===== src/rtl/uart_pkg.sv =====
// Shared UART definitions: frame state encoding, bit-timing helpers and the parity function.
package uart_pkg;

    localparam int unsigned DATA_BITS = 8;

    typedef enum logic [2:0] {
        ST_IDLE   = 3'd0,
        ST_START  = 3'd1,
        ST_DATA   = 3'd2,
        ST_PARITY = 3'd3,
        ST_STOP   = 3'd4,
        ST_BREAK  = 3'd5
    } uart_state_e;

    function automatic int unsigned cycles_per_bit(input int unsigned clk_hz, input int unsigned baud);
        return clk_hz / baud;
    endfunction

    function automatic int unsigned half_bit(input int unsigned clk_hz, input int unsigned baud);
        return cycles_per_bit(clk_hz, baud) / 2;
    endfunction

    // even = 1 gives the bit that makes the total count of ones even
    function automatic logic parity_bit(input logic [DATA_BITS-1:0] data, input logic even);
        return even ? ^data : ~^data;
    endfunction

endpackage


===== src/rtl/uart_sync.sv =====
// N-flop synchroniser for asynchronous inputs; all stages reset to 1 (idle-high lines).
module uart_sync #(
    parameter int unsigned p_stages = 2
) (
    input  logic clk_i,
    input  logic rst_n_i,
    input  logic d,
    output logic q
);

    logic [p_stages-1:0] sync_ff;

    always_ff @(posedge clk_i or negedge rst_n_i) begin
        if (!rst_n_i) begin
            sync_ff <= '1;
        end else begin
            sync_ff <= {sync_ff[p_stages-2:0], d};
        end
    end

    assign q = sync_ff[p_stages-1];

endmodule


===== src/rtl/uart_rx.sv =====
// UART receiver: 8 data bits LSB-first, optional parity, 1 or 2 stop bits, mid-bit sampling.
module uart_rx
    import uart_pkg::*;
#(
    parameter int unsigned p_clk_speed_hz = 50_000_000,
    parameter int unsigned p_baud_rate    = 9_600
) (
    input  logic                 clk_i,
    input  logic                 rst_n_i,
    input  logic                 rx_i,
    input  logic                 enable_i,
    input  logic                 parity_en_i,
    input  logic                 parity_sel_i,
    input  logic                 stop_sel_i,
    output logic [DATA_BITS-1:0] data_o,
    output logic                 data_valid_o,
    output logic                 parity_err_o,
    output logic                 frame_err_o,
    output logic                 busy_o
);

    localparam int unsigned CYC_PER_BIT = cycles_per_bit(p_clk_speed_hz, p_baud_rate);
    localparam int unsigned HALF_BIT    = half_bit(p_clk_speed_hz, p_baud_rate);
    localparam int unsigned CNT_W       = $clog2(CYC_PER_BIT) + 1;
    localparam int unsigned BIT_CNT_W   = 3;

    localparam logic [CNT_W-1:0]     CNT_BIT_LAST  = CNT_W'(CYC_PER_BIT - 1);
    localparam logic [CNT_W-1:0]     CNT_HALF_LAST = CNT_W'(HALF_BIT - 1);
    localparam logic [BIT_CNT_W-1:0] BIT_LAST      = BIT_CNT_W'(DATA_BITS - 1);

    uart_state_e            state;
    logic [CNT_W-1:0]       cyc_cnt;
    logic [BIT_CNT_W-1:0]   bit_cnt;
    logic [DATA_BITS-1:0]   shift;
    logic                   par_err_acc;
    logic                   frm_err_acc;
    logic                   deliver;
    logic                   rx_s;

    uart_sync #(
        .p_stages (2)
    ) u_rx_sync (
        .clk_i   (clk_i),
        .rst_n_i (rst_n_i),
        .d       (rx_i),
        .q       (rx_s)
    );

    assign busy_o = (state != ST_IDLE);

    // Frame sequencer; every sample after the start check lands mid-bit
    always_ff @(posedge clk_i or negedge rst_n_i) begin
        if (!rst_n_i) begin
            state        <= ST_IDLE;
            cyc_cnt      <= '0;
            bit_cnt      <= '0;
            shift        <= '0;
            par_err_acc  <= 1'b0;
            frm_err_acc  <= 1'b0;
            deliver      <= 1'b0;
            data_o       <= '0;
            data_valid_o <= 1'b0;
            parity_err_o <= 1'b0;
            frame_err_o  <= 1'b0;
        end else begin
            data_valid_o <= 1'b0;
            case (state)
                ST_IDLE: begin
                    if (enable_i && !rx_s) begin
                        state   <= ST_START;
                        cyc_cnt <= '0;
                    end
                end
                ST_START: begin
                    if (cyc_cnt == CNT_HALF_LAST) begin
                        cyc_cnt     <= '0;
                        bit_cnt     <= '0;
                        par_err_acc <= 1'b0;
                        frm_err_acc <= 1'b0;
                        state       <= rx_s ? ST_IDLE : ST_DATA;
                    end else begin
                        cyc_cnt <= cyc_cnt + CNT_W'(1);
                    end
                end
                ST_DATA: begin
                    if (cyc_cnt == CNT_BIT_LAST) begin
                        cyc_cnt        <= '0;
                        shift[bit_cnt] <= rx_s;
                        if (bit_cnt == BIT_LAST) begin
                            bit_cnt <= '0;
                            state   <= parity_en_i ? ST_PARITY : ST_STOP;
                        end else begin
                            bit_cnt <= bit_cnt + BIT_CNT_W'(1);
                        end
                    end else begin
                        cyc_cnt <= cyc_cnt + CNT_W'(1);
                    end
                end
                ST_PARITY: begin
                    if (cyc_cnt == CNT_BIT_LAST) begin
                        cyc_cnt     <= '0;
                        par_err_acc <= (rx_s != parity_bit(shift, parity_sel_i));
                        state       <= ST_STOP;
                    end else begin
                        cyc_cnt <= cyc_cnt + CNT_W'(1);
                    end
                end
                ST_STOP: begin
                    // deliver holds the frame one cycle after the final stop sample
                    if (deliver) begin
                        deliver      <= 1'b0;
                        bit_cnt      <= '0;
                        data_o       <= shift;
                        parity_err_o <= par_err_acc;
                        frame_err_o  <= frm_err_acc;
                        data_valid_o <= 1'b1;
                        state        <= frm_err_acc ? ST_BREAK : ST_IDLE;
                    end else if (cyc_cnt == CNT_BIT_LAST) begin
                        cyc_cnt <= '0;
                        if (!rx_s) begin
                            frm_err_acc <= 1'b1;
                        end
                        if (stop_sel_i && (bit_cnt == '0)) begin
                            bit_cnt <= BIT_CNT_W'(1);
                        end else begin
                            deliver <= 1'b1;
                        end
                    end else begin
                        cyc_cnt <= cyc_cnt + CNT_W'(1);
                    end
                end
                ST_BREAK: begin
                    if (rx_s) begin
                        state <= ST_IDLE;
                    end
                end
                default: begin
                    state <= ST_IDLE;
                end
            endcase
        end
    end

endmodule

===== config.mk =====
export PLATFORM = ihp-sg13g2
export DESIGN_NAME = uart_rx
export DESIGN_NICKNAME = d
export VERILOG_FILES = /design/src/rtl/uart_pkg.sv /design/src/rtl/uart_sync.sv /design/src/rtl/uart_rx.sv
export SDC_FILE = /design/constraint.sdc
export NUM_CORES = 1
export LEC_CHECK = 0
export ABC_AREA = 1
export BUFFER_PORTS_ARGS = -buffer_cell sg13g2_buf_2
export CAP_MARGIN = 15
export CORE_UTILIZATION = 45
export CTS_CLUSTER_SIZE = 4
export DETAILED_ROUTE_END_ITERATION = 6
export MAX_ROUTING_LAYER = Metal4
export PLACE_DENSITY_LB_ADDON = 0.12
export SLEW_MARGIN = 5
export SYNTH_ARGS = -nofsm -noshare
export SYNTH_HDL_FRONTEND = slang
export SYNTH_SLANG_ARGS = --single-unit
export TNS_END_PERCENT = 30

===== constraint.sdc =====
create_clock -name clk_i -period 3 [get_ports clk_i]
set_clock_uncertainty 0.1 [all_clocks]
set_input_delay 0.3 -clock clk_i [delete_from_list [all_inputs] [get_ports clk_i]]
set_output_delay 0.3 -clock clk_i [all_outputs]
set_load 0.05 [all_outputs]

==> results.sh <==
export IMPL_status="completed"
export IMPL_cts_root_buf="sg13g2_buf_4"
export IMPL_endpoint_kind="flip-flop"
export IMPL_peak_per_stage_delay_on_the_critical_path_ns=0.32
export IMPL_gr_metal2_demand_resource=0.146
export IMPL_drt_pass1_iter_count=4
export IMPL_worst_path_most_repeated_cell="sg13g2_nor2_2"
export IMPL_route_final_wire_length_um=6620
export IMPL_pwr_share_comb=0.268
export IMPL_finish_cell_count_without_fillers=306
export IMPL_final_nets=311
export IMPL_synth_yosys_seq_area_share=0.522
export IMPL_most_frequent_standard_cell_in_the_layout_excluding_fill_and_tap_cells="sg13g2_dfrbpq_1"
export IMPL_grt_first_pass_wirelength_um=11200
export IMPL_leakage_nw=271
export IMPL_min_period_ns=1.47
export IMPL_cts_post_setup_buffers_inserted=0
export IMPL_worst_path_max_delay_cell="sg13g2_nand4_1"
export IMPL_hold_path_class="in2reg"
export IMPL_clock_path_buffers=2
export IMPL_place_port_buffers=18
export IMPL_peak_fanout_along_the_critical_path=7
export IMPL_seqPwrFrac=0.583
export IMPL_drv_fanout=0
export IMPL_grt_start_max_net_pins=9
export IMPL_globalRouteOverflowTotal=0
export IMPL_place_congestion=0.555
export IMPL_grt_util_metal4=0
export IMPL_post_drt_wl_per_cell_um=21.6
export IMPL_timing_hold_violations_final=0
export IMPL_irDropWorstVdd_mv=2.59
export IMPL_dp_wirelength_um=5080
export IMPL_top_level_ports=19
export IMPL_place_detailed_instances=293
export IMPL_rsz0062_at_grt="false"
export IMPL_cp_cell_sequence="nand2_2 -> nor2_2 -> inv_2 -> nor2_2 -> nand4_1 -> nor2_1 -> nand2_1 -> o21ai_1"
export IMPL_grt_util_metal3=0.0911
export IMPL_synth_avg_cell_area_um2=15.4
export IMPL_num_tap_cells=0
export IMPL_power_switching_fraction=0.301
export IMPL_layout_cells_most_common_list="sg13g2_dfrbpq_1 (44), sg13g2_nor2_1 (43), sg13g2_inv_1 (37)"
export IMPL_syn_inst=268
export IMPL_postSynthRegisterBits=44
export IMPL_detailroute_via_count=1860
export IMPL_share_clk_of_total_power=0.149
export IMPL_yosys_warnings=1
export IMPL_design_core_area_um2=8620
export IMPL_number_of_diodes=0
export IMPL_numClockSinks=44
export IMPL_ratio_of_cells_with_drive_above_1_in_the_final_layout=0.167
export IMPL_grt_busiest_layer="Metal2"
export IMPL_initial_core_util=0.479
export IMPL_post_synth_instance_area_um2=4130
export IMPL_start_kind="flip-flop"
export IMPL_post_cts_resize_count=0
export IMPL_die_y_um=131
export IMPL_grtUsageTotal=0.0803
export IMPL_drtAntennaViolNets=0
export IMPL_grt_pass1_vias=1940
export IMPL_dr_first_iter_drc_count=76
export IMPL_clock_fmax_mhz=681
export IMPL_drv_cap=0
export IMPL_syn_to_final_growth_pct=8.84
export IMPL_post_cts_hold_buffer_count=0
export IMPL_setup_total_negative_slack_ns=0
export IMPL_clk_pin_slew_worst_paths_ns=0.05
export IMPL_final_core_util=0.521
export IMPL_pwr_density_cell_nw_per_um2=376
export IMPL_maxSlewHeadroom=0.851
export IMPL_timing_final_setup_violations=0
export IMPL_total_power_mw=1.69
export IMPL_yosys_cell_types=25
export IMPL_critPathKind="reg2reg"
export IMPL_antenna_found_initial=0
export IMPL_worst_pin_slew_ns=0.374
export IMPL_clock_latency_ns=0.23
export IMPL_layout_worst_path_cycle_share=0.489
export IMPL_htreeDepth=3
export IMPL_critical_path_required_ns=3.01
export IMPL_horiz_die_dim_um=131
export IMPL_timing_critical_path_arrival_ns=1.48
export IMPL_die_area_um2=17100
export IMPL_cts_tree="built"
export IMPL_p_sw_uw=507
export IMPL_placement_rows=24
export IMPL_drc_errors=0
export IMPL_via_per_inst=6.08
export IMPL_p_int_mw=1.18
export IMPL_synthesized_nets=275
export IMPL_timing_max_transition_violations_final=0
export IMPL_clock_buffers_created_by_tritoncts=9
-- state kept, by name, indices dropped and copies added, names as in the netlist --
name	cells
bit_cnt	3
cyc_cnt	14
data_o	8
data_valid_o	1
deliver	1
frame_err_o	1
frm_err_acc	1
par_err_acc	1
parity_err_o	1
shift	8
state	3
u_rx_sync.sync_ff	2
-- synthesized netlist by cell type, drive strengths merged --
library cell  instances  area share
a21o                  1      0.0031
a21oi                21       0.049
a22oi                 2      0.0053
and2                  1      0.0022
buf                   1      0.0022
dfrbpq               44        0.52
inv                  37       0.051
mux2                  5       0.022
nand2                35       0.065
nand2b                2      0.0044
nand3                13       0.029
nand4                 8       0.021
nor2                 50       0.094
nor2b                 4       0.011
nor3                 22       0.055
nor4                  1      0.0053
o21ai                12       0.026
xnor2                 9       0.032
-- kinds of logic after synthesis --
group / share of synthesized area
AOI/OAI and AO/OA: 0.0835
xor gates and xnor gates: 0.0317
buffers and inverters: 0.0537
DFF: 0.522
muxes: 0.0220
and+or+nand+nor: 0.287
-- path summary, 6_finish.rpt --
path                                       from                   end  slack [ns]  cells past startpoint
max                                    state[1]              shift[0]        1.53                      8
min                                        rx_i  u_rx_sync.sync_ff[0]        0.07                      2
max reg2reg                            state[1]              shift[0]        1.53                      8
min reg2reg                u_rx_sync.sync_ff[0]  u_rx_sync.sync_ff[1]        0.10                      0
max in group asynchronous               rst_n_i             data_o[6]        1.93                      4
min in group asynchronous               rst_n_i           cyc_cnt[11]        0.17                      1
-- area by class of cell --
class / count / area [µm²]
clock inverter: 4 / 21.8
timing repair buffer: 26 / 221
fill: 512 / 4130
clock buffer: 9 / 131
sequential: 44 / 2160
inverter: 37 / 212
multi-input combinational: 186 / 1750
-- power by group through the flow --
stage	Clock, mW	Sequential, mW	Combinational [mW]
2_1_floorplan	0	1.03	0.295
3_5_place_dp	0	0.995	0.454
3_3_place_gp	0	0.992	0.456
6_report	0.252	0.983	0.452
5_1_grt	0.283	0.990	0.516
4_1_cts	0.260	0.983	0.457
-- per-layer routing --
metal	up-vias	routed length [µm]
Metal5	-	0
Metal4	0	159
Metal3	40	2950
Metal2	829	3510
Metal1	991	-
-- through the flow --
step | worst slack, ns | hold WS [ns] | instance area (µm²)
floorplan | 1.80 | 0.0836 | 4130
global placement | 1.57 | 0.0845 | 4340
detailed placement | 1.57 | 0.0873 | 4340
CTS | 1.56 | 0.0619 | 4490
global route | 1.40 | 0.0485 | 4490
finish | 1.53 | 0.0687 | 4490
-- worst max-delay path: cells and delay by family (launching register included) --
kind            cells  cell delay (ns)
compound gates      1             0.04
buf+inv             1             0.06
flops               1             0.27
simple gates        6             0.86
No activity file was read; power rests on OpenSTA's default activity.
